### src/rtl/ica_cordic_arbiter.sv
// Round-robin owner of the shared CORDIC ICA vec/rot1 port pair.
// Idle-grant watchdog is built only when CORDIC_ARB_TIMEOUT_EN is defined.
module ica_cordic_arbiter #(
  parameter int N_REQ          = 2,
  parameter int DATA_WIDTH     = 32,
  parameter int CORDIC_STAGES  = 16,
  parameter int RST_CYCLES     = 2,
  parameter int MAX_OUT        = 15,
  parameter int TIMEOUT_CYCLES = 4096
) (
  input  logic                           clk,
  input  logic                           nreset,
  input  logic [N_REQ-1:0]               req,
  input  logic [N_REQ-1:0]               rel,
  output logic [N_REQ-1:0]               gnt,
  input  logic [N_REQ-1:0]               r_vec_en,
  input  logic [N_REQ-1:0]               r_vec_angle_calc_en,
  input  logic [N_REQ-1:0]               r_rot1_en,
  input  logic [N_REQ-1:0]               r_rot1_angle_microRot_n,
  input  logic [N_REQ-1:0]               r_rot1_microRot_ext_vld,
  input  logic [N_REQ*DATA_WIDTH-1:0]    r_vec_xin,
  input  logic [N_REQ*DATA_WIDTH-1:0]    r_vec_yin,
  input  logic [N_REQ*DATA_WIDTH-1:0]    r_rot1_xin,
  input  logic [N_REQ*DATA_WIDTH-1:0]    r_rot1_yin,
  input  logic [N_REQ*CORDIC_STAGES-1:0] r_rot1_microRot,
  input  logic [N_REQ*2-1:0]             r_rot1_quad,
  output logic                           ica_cordic_vec_en,
  output logic                           ica_cordic_vec_angle_calc_en,
  output logic                           ica_cordic_rot1_en,
  output logic                           ica_cordic_rot1_angle_microRot_n,
  output logic                           ica_cordic_rot1_microRot_ext_vld,
  output logic [DATA_WIDTH-1:0]          ica_cordic_vec_xin,
  output logic [DATA_WIDTH-1:0]          ica_cordic_vec_yin,
  output logic [DATA_WIDTH-1:0]          ica_cordic_rot1_xin,
  output logic [DATA_WIDTH-1:0]          ica_cordic_rot1_yin,
  output logic [CORDIC_STAGES-1:0]       ica_cordic_rot1_microRot_in,
  output logic [1:0]                     ica_cordic_rot1_quad_in,
  output logic                           cordic_nrst,
  input  logic                           cordic_vec_opvld,
  input  logic                           cordic_rot1_opvld,
  output logic [N_REQ-1:0]               r_vec_opvld,
  output logic [N_REQ-1:0]               r_rot1_opvld,
  output logic                           busy,
  output logic                           timeout
);

  localparam int IW = $clog2(N_REQ);
  localparam int RW = $clog2(RST_CYCLES + 1);
  localparam int CW = $clog2(MAX_OUT + 1);

  typedef enum logic [1:0] {
    IDLE,
    CRST,
    GRANT,
    DRAIN
  } state_t;

  state_t          state_q, state_d;
  logic [IW-1:0]   owner_q, owner_d;
  logic [IW-1:0]   ptr_q, ptr_d;
  logic [RW-1:0]   rcnt_q, rcnt_d;
  logic [CW-1:0]   vout_q, rout_q;
  logic [N_REQ-1:0] gnt_q;
  logic            nrst_q;
  logic [IW:0]     sel;
  logic            grant, route, tmo_fire;

  function automatic logic [IW-1:0] inc(input logic [IW-1:0] i);
    return (i == IW'(N_REQ - 1)) ? '0 : i + 1'b1;
  endfunction

  // {found, index} of the first requester at or after start
  function automatic logic [IW:0] pick(
    input logic [N_REQ-1:0] r,
    input logic [IW-1:0]    start
  );
    logic [IW:0]   res;
    logic [IW-1:0] idx;
    res = '0;
    idx = start;
    for (int k = 0; k < N_REQ; k++) begin
      if (!res[IW] && r[idx]) res = {1'b1, idx};
      idx = inc(idx);
    end
    return res;
  endfunction

  function automatic logic [N_REQ-1:0] onehot(input logic [IW-1:0] i);
    logic [N_REQ-1:0] v;
    v = '0;
    v[i] = 1'b1;
    return v;
  endfunction

  function automatic logic [CW-1:0] step(
    input logic [CW-1:0] c,
    input logic          up,
    input logic          dn
  );
    logic [CW-1:0] r;
    r = c;
    if (up && !dn && c != CW'(MAX_OUT)) r = c + 1'b1;
    else if (dn && !up && c != '0) r = c - 1'b1;
    return r;
  endfunction

  assign grant = (state_q == GRANT);
  assign route = (state_q == GRANT) || (state_q == DRAIN);
  assign sel   = pick(req, ptr_q);

`ifdef CORDIC_ARB_TIMEOUT_EN
  localparam int TW = $clog2(TIMEOUT_CYCLES + 1);
  logic [TW-1:0] tcnt_q;
  logic          activity, idle_hit, timeout_q;
  logic [IW:0]   tsel;

  assign activity = ica_cordic_vec_en | ica_cordic_rot1_en
                  | cordic_vec_opvld | cordic_rot1_opvld;
  assign idle_hit = grant && !activity
                  && (tcnt_q == TW'(TIMEOUT_CYCLES - 1));
  assign tsel     = pick(req, inc(owner_q));
`endif

  always_comb begin
    state_d  = state_q;
    owner_d  = owner_q;
    ptr_d    = ptr_q;
    rcnt_d   = rcnt_q;
    tmo_fire = 1'b0;
    unique case (state_q)
      IDLE: begin
        if (sel[IW]) begin
          state_d = CRST;
          owner_d = sel[IW-1:0];
          rcnt_d  = '0;
        end
      end
      CRST: begin
        if (rcnt_q == RW'(RST_CYCLES - 1)) state_d = GRANT;
        else rcnt_d = rcnt_q + 1'b1;
      end
      GRANT: begin
        if (rel[owner_q]) begin
          state_d = DRAIN;
          ptr_d   = inc(owner_q);
        end
`ifdef CORDIC_ARB_TIMEOUT_EN
        else if (idle_hit) begin
          state_d  = CRST;
          rcnt_d   = '0;
          tmo_fire = 1'b1;
          ptr_d    = inc(owner_q);
          owner_d  = tsel[IW] ? tsel[IW-1:0] : inc(owner_q);
        end
`endif
      end
      DRAIN: begin
        if (vout_q == '0 && rout_q == '0) state_d = IDLE;
      end
      default: state_d = IDLE;
    endcase
  end

  always_ff @(posedge clk) begin
    if (!nreset) begin
      state_q <= IDLE;
      owner_q <= '0;
      ptr_q   <= '0;
      rcnt_q  <= '0;
      vout_q  <= '0;
      rout_q  <= '0;
      gnt_q   <= '0;
      nrst_q  <= 1'b0;
    end else begin
      state_q <= state_d;
      owner_q <= owner_d;
      ptr_q   <= ptr_d;
      rcnt_q  <= rcnt_d;
      gnt_q   <= (state_d == GRANT) ? onehot(owner_d) : '0;
      nrst_q  <= (state_d != CRST);
      if (tmo_fire) begin
        vout_q <= '0;
        rout_q <= '0;
      end else begin
        vout_q <= step(vout_q, ica_cordic_vec_en, cordic_vec_opvld);
        rout_q <= step(rout_q, ica_cordic_rot1_en, cordic_rot1_opvld);
      end
    end
  end

`ifdef CORDIC_ARB_TIMEOUT_EN
  always_ff @(posedge clk) begin
    if (!nreset) begin
      tcnt_q    <= '0;
      timeout_q <= 1'b0;
    end else begin
      if (grant && !activity && !idle_hit) tcnt_q <= tcnt_q + 1'b1;
      else tcnt_q <= '0;
      if (tmo_fire) timeout_q <= 1'b1;
      else if (state_q == CRST && state_d == GRANT) timeout_q <= 1'b0;
    end
  end

  assign timeout = timeout_q;
`else
  logic unused_tmo;
  assign unused_tmo = ^TIMEOUT_CYCLES;
  assign timeout    = 1'b0;
`endif

  assign gnt         = gnt_q;
  assign cordic_nrst = nrst_q;
  assign busy        = (state_q != IDLE);

  assign ica_cordic_vec_en =
    grant & r_vec_en[owner_q];
  assign ica_cordic_vec_angle_calc_en =
    grant & r_vec_angle_calc_en[owner_q];
  assign ica_cordic_rot1_en =
    grant & r_rot1_en[owner_q];
  assign ica_cordic_rot1_angle_microRot_n =
    grant & r_rot1_angle_microRot_n[owner_q];
  assign ica_cordic_rot1_microRot_ext_vld =
    grant & r_rot1_microRot_ext_vld[owner_q];

  assign ica_cordic_vec_xin = grant ?
    r_vec_xin[int'(owner_q)*DATA_WIDTH +: DATA_WIDTH] : '0;
  assign ica_cordic_vec_yin = grant ?
    r_vec_yin[int'(owner_q)*DATA_WIDTH +: DATA_WIDTH] : '0;
  assign ica_cordic_rot1_xin = grant ?
    r_rot1_xin[int'(owner_q)*DATA_WIDTH +: DATA_WIDTH] : '0;
  assign ica_cordic_rot1_yin = grant ?
    r_rot1_yin[int'(owner_q)*DATA_WIDTH +: DATA_WIDTH] : '0;
  assign ica_cordic_rot1_microRot_in = grant ?
    r_rot1_microRot[int'(owner_q)*CORDIC_STAGES +: CORDIC_STAGES] : '0;
  assign ica_cordic_rot1_quad_in = grant ?
    r_rot1_quad[int'(owner_q)*2 +: 2] : '0;

  // strobes follow the owner until its in-flight work has drained
  assign r_vec_opvld  = (route && cordic_vec_opvld) ? onehot(owner_q) : '0;
  assign r_rot1_opvld = (route && cordic_rot1_opvld) ? onehot(owner_q) : '0;

endmodule

### config.mk
export PLATFORM = asap7
export DESIGN_NAME = ica_cordic_arbiter
export DESIGN_NICKNAME = d
export VERILOG_FILES = /design/src/rtl/ica_cordic_arbiter.sv
export SDC_FILE = /design/constraint.sdc
export NUM_CORES = 1
export LEC_CHECK = 0
export ABC_AREA = 1
export BUFFER_PORTS_ARGS = -buffer_cell BUFx2_ASAP7_75t_R
export CELL_PAD_IN_SITES_DETAIL_PLACEMENT = 0
export CELL_PAD_IN_SITES_GLOBAL_PLACEMENT = 1
export CORE_MARGIN = 1
export CORE_UTILIZATION = 23
export CORNER = WC
export DETAILED_ROUTE_END_ITERATION = 8
export GPL_ROUTABILITY_DRIVEN = 0
export PLACE_DENSITY = 0.94
export SYNTH_ARGS = -nofsm -noshare
export SYNTH_HDL_FRONTEND = slang
export SYNTH_SLANG_ARGS = --single-unit
### constraint.sdc
# times in ps, capacitances in fF
create_clock -name clk -period 588 [get_ports clk]
set_input_delay 88.2 -clock clk [delete_from_list [all_inputs] [get_ports clk]]
set_output_delay 88.2 -clock clk [all_outputs]
set_load 0.5 [all_outputs]
## After elaboration in Yosys (flattened, before gate mapping)

Cells that the tools add are included.

- Logic and storage cells: 120
- Bits of input ports: 310
- Output and inout port bits: 160
- Bits in registers: 17

- Reductions and logical operators: 32
- Bitwise gates (word level): 5
- Shift operators: 6
- Mux-type cells: 46
- Magnitude comparators: 6
- Eq/ne operators: 10
- $add $sub $neg: 7

Operators by type and width:

| operator | number |
|---|---|
| variable part select 64 x 7 -> 32 bit | 4 |
| 2-to-1 mux 32 bit | 4 |
| variable part select 32 x 6 -> 16 bit | 1 |
| 2-to-1 mux 1 bit | 22 |
| 2-to-1 mux 2 bit | 11 |
| 2-to-1 mux 16 bit | 1 |
| 2-to-1 mux 4 bit | 4 |
| logical AND 1 bit | 14 |
| adder 4 x 1 -> 4 bit, second input constant | 2 |
| logical NOT 4 bit | 2 |
| less-than comparator 1 x 2 -> 1 bit, second input constant | 4 |
| inequality test 4 bit, second input constant | 2 |
| case mux 2 bit (4 select lines) | 1 |
| nonzero test 2 bit | 4 |
| nonzero test 4 bit | 2 |
| subtractor 4 x 1 -> 4 bit, second input constant | 2 |
| equality test 2 bit, second input constant | 3 |
| bitwise AND 1 bit | 5 |
| logical NOT 1 bit | 5 |
| equality test 2 x 1 -> 1 bit, second input constant | 2 |
| inequality test 2 bit, second input constant | 2 |
| case mux 2 bit (2 select lines) | 1 |
| AND reduction 2 bit | 2 |
| variable part select 4 x 3 -> 2 bit | 1 |
| 8 further kinds | 11 |

## Longest topological paths before layout

Gate-level depths: netlist of run 1.

- Depth after elaboration: 12
- Mapped depth: 12
- Mapped depth without buffers: 12

## Worst setup path before layout of run 1

Ideal clock, no wire load.

- Kind: register to output
- From: register state_q[1]
- To: output port ica_cordic_rot1_yin[19]
- Buffers on the path: 2
- Cell stages (with the launch flop): 8
- Arrival time: 361.4 ps
- Setup slack: 138.4 ps
- Data required time: 499.8 ps
- Cells stage by stage: DFFHQNx1 > INVx4 > NAND2x2 > INVx1 > BUFx2 > BUFx2 > OA21x2 > OA21x2

- Cells in the longest elaborated chain, start to end: 2

Ends and longest elaborated chain:

| element | RTL line | RTL |
|---|---|---|
| from (decl) | 58 | `state_t state_q, state_d;` |
| from (signal assigned) | 175 | `state_q <= state_d;` |
| equality test 2 bit | 107 | `assign grant = (state_q == GRANT);` |
| 2-to-1 mux 32 bit | 232 | `assign ica_cordic_rot1_yin = grant ?` |
| to (decl) | 35 | `output logic [DATA_WIDTH-1:0] ica_cordic_rot1_yin,` |

Every way passes these cells.

## Worst setup path in the final report of run 1

- From: register owner_q
- To: output port ica_cordic_vec_yin[19]

- Cells in the longest elaborated chain, start to end: 2

Ends and longest elaborated chain:

| element | RTL line | RTL |
|---|---|---|
| from (decl) | 59 | `logic [IW-1:0] owner_q, owner_d;` |
| from (signal assigned) | 176 | `owner_q <= owner_d;` |
| variable part select 64 x 7 -> 32 bit | 229 | `r_vec_yin[int'(owner_q)*DATA_WIDTH +: DATA_WIDTH] : '0;` |
| 2-to-1 mux 32 bit | 228 | `assign ica_cordic_vec_yin = grant ?` |
| to (decl) | 33 | `output logic [DATA_WIDTH-1:0] ica_cordic_vec_yin,` |

Every way passes these cells.

==> results of run 1 <==
-- final cells by class --
type | count | share of cell area, %
Multi-Input combinational cell | 385 | 46.44
Tie cell | 1 | 0.05129
Clock buffer | 4 | 0.5984
Tap cell | 108 | 3.693
Sequential cell | 17 | 5.847
Timing Repair Buffer | 479 | 41.53
Inverter | 32 | 1.846
-- cells by family after synthesis --
logic type	Yosys count	synth area share (%)
xor+xnor	2	0.6711
other cells	1	0.08754
compound gates	331	67.90
flops	17	9.921
buf+inv	84	10.74
fa+ha+maj	1	0.4085
simple gates	51	10.27
-- critical path, stage by stage (launching register included) --
cell	delay, ps
DFFHQNx3	120
BUFx5	87
OA21x2	76
OA21x2	36
BUFx2	28
-- worst max-delay path by stage --
stage / start / endpoint / slack (ps) / depth (start not counted)
finish: owner_q / ica_cordic_vec_yin[19] / 13 / 4
CTS: state_q[1] / ica_cordic_vec_yin[28] / 23 / 7
global placement: state_q[1] / ica_cordic_vec_yin[28] / 109 / 7
floorplan: state_q[1] / ica_cordic_rot1_yin[19] / 138 / 7
detailed placement: state_q[1] / ica_cordic_vec_yin[28] / 107 / 7
global route: state_q[1] / ica_cordic_vec_yin[28] / 1 / 7
-- per-stage QoR --
| step | power (mW) | worst slack, ps | hold slack (ps) |
|---|---|---|---|
| finish | 0.3228 | 12.54 | 69.34 |
| global route | 0.3362 | 1.493 | 69.27 |
| CTS | 0.3239 | 22.53 | 70.42 |
| detailed placement | 0.3028 | 106.6 | 91.49 |
| global placement | 0.3013 | 108.9 | 90.21 |
| floorplan | 0.2311 | 138.4 | 88.37 |
-- power by group through the flow --
stage / Sequential, mW / Combinational [mW] / Clock [mW]
final: 0.0493 / 0.252 / 0.0213
after global routing: 0.0500 / 0.264 / 0.0221
after CTS: 0.0494 / 0.253 / 0.0213
after detailed placement: 0.0504 / 0.252 / 0
after global placement: 0.0503 / 0.251 / 0
after floorplan: 0.0489 / 0.182 / 0
-- layout by cell type, fill, tap and decap left out, types with 2 or more instances in the layout --
| cell type | n |
|---|---|
| AND3x1 | 11 |
| NOR2x1 | 8 |
| BUFx5 | 3 |
| BUFx2 | 471 |
| OA21x2 | 307 |
| DFFHQNx1 | 16 |
| OAI21x1 | 4 |
| INVx4 | 2 |
| OR3x1 | 2 |
| AND2x2 | 6 |
| AOI21x1 | 7 |
| NAND2x1 | 13 |
| NAND2x2 | 2 |
| INVx2 | 2 |
| AO21x1 | 11 |
| NAND3x1 | 2 |
| INVx1 | 27 |
| NOR2x2 | 2 |
| BUFx6f | 5 |
| BUFx4 | 3 |
| AND4x1 | 2 |
-- registers in the layout, summed over array words and instances, names as in the netlist --
name / cells
rout_q: 4
vout_q: 4
gnt: 2
rcnt_q: 2
state_q: 2
cordic_nrst: 1
owner_q: 1
ptr_q: 1
-- metal layers --
metal	GRT usage, %	wire length [um]	up-vias
M7	0	2	-
M6	0	0	2
M5	6.525	298	2
M4	6.035	430	260
M3	16.81	957	689
M2	18.47	716	3330
M1	-	-	2585
==> reports/summary.json, run 1 <==
{
  "reg2reg_depth": 11,
  "fillers": 1118,
  "via_per_inst": 6.694,
  "pwr_density_cell_nw_per_um2": 3785,
  "period_share_pct": 97.87,
  "rsz0062_at_grt": "no",
  "clkTransAtPathRegs_ps": 32,
  "ff_latch_area_um2": 4.986,
  "dpl.cell_count": 1022,
  "total_wire_length_mm": 2.404,
  "finalMaxSlewViolations": 0,
  "worst_hold_path_type": "primary input to register",
  "max-cap-violations": 0,
  "synth.yosys.seq_area_share_pct": 9.921,
  "postCtsResizedCells": 0,
  "cp_max_fo": 82,
  "rr_startpoint": "owner_q",
  "vdd_ir_drop_max_uv": 1107,
  "synthToLayoutAreaGrowth_pct": 70.67,
  "hold_path.startpoint": "nreset",
  "post_synth_instance_area_um2": 49.97,
  "area_leader_netlist": "OA21x2",
  "final_critical_period_ps": 575.5,
  "finish.utilization_pct": 39.82,
  "effective_utilization_at_floorplan_pct": 23.33,
  "tritoncts": "built",
  "criticalPathCategory": "register to primary output",
  "comb_power_share_pct": 78.1,
  "overflow": 0,
  "fin_tns_setup_ps": 0,
  "dp_hpwl_mm": 2.071,
  "antennaDiodeCount": 0,
  "post_cts_setup_repair_buffer_count": 0,
  "drt.antenna.violating_nets": 0,
  "timing_worst_slew_pin_value_ps": 269.2,
  "via_count": 6868,
  "yosysWarningCount": 1,
  "critical_path.endpoint_type": "primary output",
  "worst_hold_path_depth": 3,
  "maximum_number_of_pins_on_one_net_before_global_route_repair": 83,
  "final_cell_area_um2": 85.28,
  "critPathRequiredTime_ps": 500,
  "nets_final": 1230,
  "dominantRegCellSynth": "DFFHQNx1",
  "mappedNetlistNets": 798,
  "final-hold-violation-count": 0,
  "ctsHtreeMaxLevel": 1,
  "core_um2": 214.2,
  "synth_cell_types": 29,
  "global_route_wire_length_before_repair_mm": 3.488,
  "syn-instance-count": 487,
  "cts_sink_cnt": 17,
  "floorplan.die_area_um2": 280.2,
  "avgSynthCellArea_um2": 0.1026,
  "die_x_um": 16.74,
  "power_switching_share_pct": 38.02,
  "max_slew_margin_pct": 15.88,
  "net-switching-power_mw": 0.1227,
  "post_dr_wirelength_cell_um": 2.343,
  "num_rows": 54,
  "drc": 0,
  "r2r_end": "vout_q[2]",
  "buffer_ports.inserted": 468,
  "fin_cells": 1026,
  "synth_register_bits": 17,
  "timing.clock.skew_ps": 4.841,
  "leakagePower_nw": 1537,
  "cts_hold_repair.buffers": 0,
  "top_level_ports": 470,
  "post_synth_most_frequent_cells": "OA21x2, BUFx2, INVx1",
  "cts-buffers-inserted": 3,
  "final_layout_size_suffix_gt1_share_pct": 88.45,
  "die_h_um": 16.74,
  "share_seq_of_total_power_pct": 15.3,
  "setup.worst_path.start_class": "register",
  "setup_viol": 0,
  "yosysTopAreaCellShare_pct": 62.71,
  "outcome": "finished, final reports clean",
  "timing.hold.worst_endpoint": "vout_q[2]",
  "clock_tree.root_cell": "BUFx4",
  "multiInputGateArea_um2": 39.60,
  "placed_area_um2": 84.77,
  "global_router_s_overall_resource_usage_pct": 9.602,
  "synth.most_common_cell": "OA21x2",
  "clkPwrFrac_pct": 6.6,
  "clkLatencyLatePin_ps": 73,
  "max_clock_freq_mhz": 1738,
  "grt_pass1_vias": 6428,
  "synth_top_cells_by_area": "OA21x2, DFFHQNx1, BUFx2, INVx1, NAND2x1",
  "clk_path_buf_depth": 2,
  "1st_pass_router_iterations": 2,
  "reg2reg_setup_slack_ps": 107,
  "drtIter0Drc": 123,
  "worstPathArrival_ps": 487,
  "synthArstFlopShare_pct": 0,
  "internal-power_mw": 0.1985
}
(Power assumes the default switching activity.)
==> inputs of run 2 (changes only) <==
==> constraint.sdc (replaced) <==
# times in ps, capacitances in fF
create_clock -name clk -period 580 [get_ports clk]
set_input_delay 87 -clock clk [delete_from_list [all_inputs] [get_ports clk]]
set_output_delay 87 -clock clk [all_outputs]
set_load 0.5 [all_outputs]
==> run 2 against run 1 <==
Effect of this change: non-clock buffer count rose by 5; highest routed layer is now M5; critical path depth is the same; worst setup slack improved by 1.4 ps; wire length fell by 0.83%; clock power up 2%; critical endpoint is now ica_cordic_rot1_yin[19].
==> reports/summary.json, run 2 (synthesis gave the netlist of run 1 again) <==
{
  "multiInputGateArea_um2": 39.60,
  "floorplan.die_area_um2": 280.2,
  "crit_path_frequent_cell": "OA21x2",
  "ctsHtreeMaxLevel": 1,
  "clock_tree.root_cell": "BUFx4",
  "max_slew_margin_pct": 22.60,
  "period_share_pct": 97.59,
  "dr_wl_m3_um": 968,
  "dpl.cell_count": 1027,
  "cts_hold_repair.buffers": 0,
  "fin_tns_setup_ps": 0,
  "die_h_um": 16.74,
  "fin_cells": 1031,
  "placed_area_um2": 85.07,
  "die_x_um": 16.74,
  "final_critical_period_ps": 566.0,
  "rr_startpoint": "owner_q",
  "clkTransAtPathRegs_ps": 32,
  "drtIter0Drc": 117,
  "buffer_ports.inserted": 468,
  "clk_path_buf_depth": 2,
  "drc": 0,
  "critPathRequiredTime_ps": 493,
  "timing.hold.worst_endpoint": "vout_q[2]",
  "layout_common_cells": "BUFx2, OA21x2, INVx1",
  "vdd_ir_drop_max_uv": 1200,
  "outcome": "finished, final reports clean",
  "num_rows": 54,
  "critical-path-slowest-cell": "DFFHQNx3",
  "nets_final": 1235,
  "worst_hold_path_type": "primary input to register",
  "core_um2": 214.2,
  "final_cell_area_um2": 85.60,
  "dp_hpwl_mm": 2.069,
  "ff_latch_area_um2": 4.986,
  "post_dr_wirelength_cell_um": 2.312,
  "postCtsResizedCells": 0,
  "timing_worst_slew_pin_value_ps": 247.7,
  "timing.clock.skew_ps": 4.208,
  "global_router_s_overall_resource_usage_pct": 9.524,
  "leakagePower_nw": 1544,
  "tritoncts": "built",
  "cp_max_fo": 84,
  "total_wire_length_mm": 2.384,
  "pwr_density_cell_nw_per_um2": 3830,
  "hold_path.startpoint": "nreset",
  "via_count": 6813,
  "timing.critical_path.cells": "BUFx5 -> OA21x2 -> OA21x2 -> BUFx2",
  "max-cap-violations": 0,
  "clkLatencyLatePin_ps": 73,
  "effective_utilization_at_floorplan_pct": 23.33,
  "routedLengthm2_um": 699,
  "cts-buffers-inserted": 3,
  "r2r_end": "gnt[0]",
  "global_route_wire_length_before_repair_mm": 3.467,
  "rsz0062_at_grt": "no",
  "via_per_inst": 6.608,
  "worstPathArrival_ps": 479,
  "worst_hold_path_depth": 3,
  "most_common_cell_after_layout_fill_and_taps_aside": "BUFx2",
  "route.m4.wl_um": 422,
  "antennaDiodeCount": 0,
  "post_cts_setup_repair_buffer_count": 0,
  "maximum_number_of_pins_on_one_net_before_global_route_repair": 85,
  "max_clock_freq_mhz": 1767,
  "drt.antenna.violating_nets": 0,
  "critical_path.endpoint_type": "primary output",
  "finalMaxSlewViolations": 0,
  "reg2reg_depth": 6,
  "top_level_ports": 470,
  "1st_pass_router_iterations": 2,
  "layout_top_registers": "rout_q (4), vout_q (4)",
  "cts_sink_cnt": 17,
  "power_total_mw": 0.3279,
  "synthToLayoutAreaGrowth_pct": 71.31,
  "critical-path-max-stage-delay_ps": 121,
  "setup.worst_path.start_class": "register",
  "reg2reg_setup_slack_ps": 128,
  "grt_pass1_vias": 6629,
  "final-hold-violation-count": 0,
  "criticalPathCategory": "register to primary output",
  "overflow": 0,
  "setup_viol": 0,
  "final_layout_size_suffix_gt1_share_pct": 88.52,
  "fillers": 1102
}
## run 2: cell types whose count changed in the layout (fill, tap and decap cells not counted)
cell / change
BUFx3: +4
BUFx2: +3
BUFx5: -1
BUFx6f: -1
INVx4: -1
INVx5: +1
## run 2: final cells by class
class / instances / area share, %
timing repair buffer: 484 / 41.73
tap: 108 / 3.679
inverter: 32 / 1.857
tie: 1 / 0.05110
multi-input combinational: 385 / 46.26
sequential: 17 / 5.825
clock buffer: 4 / 0.5962
## run 2: worst max-delay path: cells and delay by family, from the launching register on
kind / cells / cell delay (ps)
buf+inv: 2 / 119
compound gates: 2 / 108
flops: 1 / 121
## run 2: worst max path at each step
stage                    start                       to  slack, ps  cells past startpoint
floorplan           state_q[1]  ica_cordic_rot1_yin[19]        132                      7
global placement    state_q[1]  ica_cordic_rot1_yin[27]         98                      7
detailed placement  state_q[1]  ica_cordic_rot1_yin[28]         95                      7
CTS                 state_q[1]  ica_cordic_rot1_yin[28]         11                      7
global route        state_q[1]   ica_cordic_vec_yin[28]          2                      7
finish                 owner_q  ica_cordic_rot1_yin[19]         14                      4
## run 2: metrics by stage
stage,hold slack (ps),utilization [%],setup WS (ps)
6_report,66.91,39.97,13.99
2_1_floorplan,88.37,-,131.6
3_5_place_dp,91.33,39.73,94.55
4_1_cts,67.43,39.96,10.91
5_1_grt,67.95,39.97,2.364
3_3_place_gp,91.08,39.73,98.33
## run 2: power breakdown
group,switching (mW),internal (mW)
sequential,0.00889,0.0411
combinational,0.107,0.148
clock,0.00873,0.0129
## run 2: layer usage
layer  share of wire [%]  vias to the layer above  global-route usage (%)
M1                     -                     2594                       -
M2                    29                     3273                   17.59
M3                    41                      667                   17.16
M4                    18                      279                   6.244
M5                    12                        0                   6.381
M6                     0                        0                       0
M7                     0                        -                       0
==> inputs of run 3 (changes only) <==
--- a/config.mk
+++ b/config.mk
@@ -14,7 +14,7 @@
 export CORNER = WC
 export DETAILED_ROUTE_END_ITERATION = 8
 export GPL_ROUTABILITY_DRIVEN = 0
-export PLACE_DENSITY = 0.94
+export PLACE_DENSITY = 0.87
 export SYNTH_ARGS = -nofsm -noshare
 export SYNTH_HDL_FRONTEND = slang
 export SYNTH_SLANG_ARGS = --single-unit
==> run 3 against run 2 <==
Effect of this change: maximum frequency up 0.45%; final cell count is 0.39% lower; clock power is essentially flat; non-clock buffer count fell by 4; cell area shrank 0.24%; largest power group unchanged.
==> reports/summary.json, run 3 (synthesis gave the netlist of run 1 again) <==
{
  "num_rows": 54,
  "buffer_ports.inserted": 468,
  "fillers": 1095,
  "drtIter0Drc": 114,
  "max_clock_freq_mhz": 1775,
  "reg2reg_depth": 11,
  "setup.worst_path.start_class": "register",
  "clock_tree.root_cell": "BUFx4",
  "effective_utilization_at_floorplan_pct": 23.33,
  "power_total_mw": 0.3278,
  "timing_worst_slew_pin_value_ps": 229.9,
  "overflow": 0,
  "outcome": "finished, final reports clean",
  "core_um2": 214.2,
  "final.hold.worst_slack_ps": 66.00,
  "layout_common_cells": "BUFx2, OA21x2, INVx1",
  "nets_final": 1231,
  "pre_cts_ws_ps": 92.67,
  "maximum_number_of_pins_on_one_net_before_global_route_repair": 87,
  "grt_pass1_vias": 6409,
  "critical_path.endpoint_type": "primary output",
  "fin_cells": 1027,
  "cp_max_fo": 32,
  "via_count": 6690,
  "cts_hold_repair.buffers": 0,
  "synthToLayoutAreaGrowth_pct": 70.91,
  "final_layout_size_suffix_gt1_share_pct": 88.47,
  "final_critical_period_ps": 563.5,
  "global_route_wire_length_before_repair_mm": 3.512,
  "fin_tns_setup_ps": 0,
  "placed_area_um2": 84.75,
  "max_slew_margin_pct": 28.14,
  "period_share_pct": 97.15,
  "clkTransAtPathRegs_ps": 32,
  "cts_sink_cnt": 17,
  "timing.clock.skew_ps": 3.240,
  "clk_path_buf_depth": 2,
  "dpl.cell_count": 1022,
  "die_h_um": 16.74,
  "cts-buffers-inserted": 3,
  "setup_viol": 0,
  "clkLatencyLatePin_ps": 73,
  "final_cell_area_um2": 85.40,
  "vdd_ir_drop_max_uv": 1264,
  "worst_hold_path_type": "primary input to register",
  "via_per_inst": 6.514,
  "floorplan.die_area_um2": 280.2,
  "total_wire_length_mm": 2.410,
  "criticalPathCategory": "register to primary output",
  "worst_hold_path_depth": 3,
  "die_x_um": 16.74,
  "global_router_s_overall_resource_usage_pct": 9.682,
  "worstPathArrival_ps": 476,
  "tritoncts": "built",
  "1st_pass_router_iterations": 3,
  "most_common_cell_after_layout_fill_and_taps_aside": "BUFx2",
  "pwr_density_cell_nw_per_um2": 3838,
  "postLayoutSetupSlackWorst_ps": 16.51,
  "antennaDiodeCount": 0,
  "finalMaxSlewViolations": 0,
  "critPathRequiredTime_ps": 493,
  "layout_top_registers": "rout_q (4), vout_q (4)",
  "leakagePower_nw": 1541,
  "rsz0062_at_grt": "no",
  "dp_hpwl_mm": 2.083,
  "ctsHtreeMaxLevel": 1,
  "finish.utilization_pct": 39.88,
  "post_dr_wirelength_cell_um": 2.347,
  "top_level_ports": 470,
  "drt.antenna.violating_nets": 0,
  "max-cap-violations": 0,
  "final-hold-violation-count": 0,
  "drc": 0
}
[run 3: cell count changes in the layout (fill, tap and decap cells not counted), sizes merged]
| cell | change |
|---|---|
| BUF | -4 |
[run 3: timing repair]
action / CTS / global route
setup buffers: 0 / 1
gates resized for setup: 0 / 2
endpoints found under the hold margin: 0 / 0
setup endpoints to repair: 0 / 32
[run 3: path summary, 6_finish.rpt]
path,start,endpoint,slack [ps]
hold / removal,nreset,vout_q[2],66
hold reg to reg,rcnt_q[1],rcnt_q[1],95
setup reg to reg,owner_q,vout_q[2],110
setup / recovery,state_q[0],ica_cordic_vec_xin[24],17
[run 3: layout make-up]
class / instances / area, um^2 / area share (%)
Clock buffer: 4 / 0.5103 / 0.5976
Tie cell: 1 / 0.04374 / 0.05122
Timing Repair Buffer: 480 / 35.53 / 41.61
Sequential cell: 17 / 4.986 / 5.839
Tap cell: 108 / 3.149 / 3.688
Multi-Input combinational cell: 385 / 39.60 / 46.37
Inverter: 32 / 1.575 / 1.844
[run 3: worst max-delay path: stages, from the launching register on]
cell      delay [ps]
DFFHQNx1         114
NAND2x2           50
INVx4             37
BUFx6f            53
BUFx6f            46
OA21x2            30
OA21x2            28
BUFx2             30
[run 3: routing by layer]
layer	up-vias	GRT usage [%]	routed length, um
M1	2587	-	-
M3	640	16.51	931
M6	0	0	0
M7	-	0	0
M4	263	6.188	417
M2	3200	19.13	760
M5	0	6.482	300
[run 3: power breakdown]
| group | internal (mW) | switching, mW |
|---|---|---|
| sequential | 0.0411 | 0.00877 |
| clock | 0.0129 | 0.00904 |
| combinational | 0.148 | 0.106 |
| total | 0.202 | 0.124 |
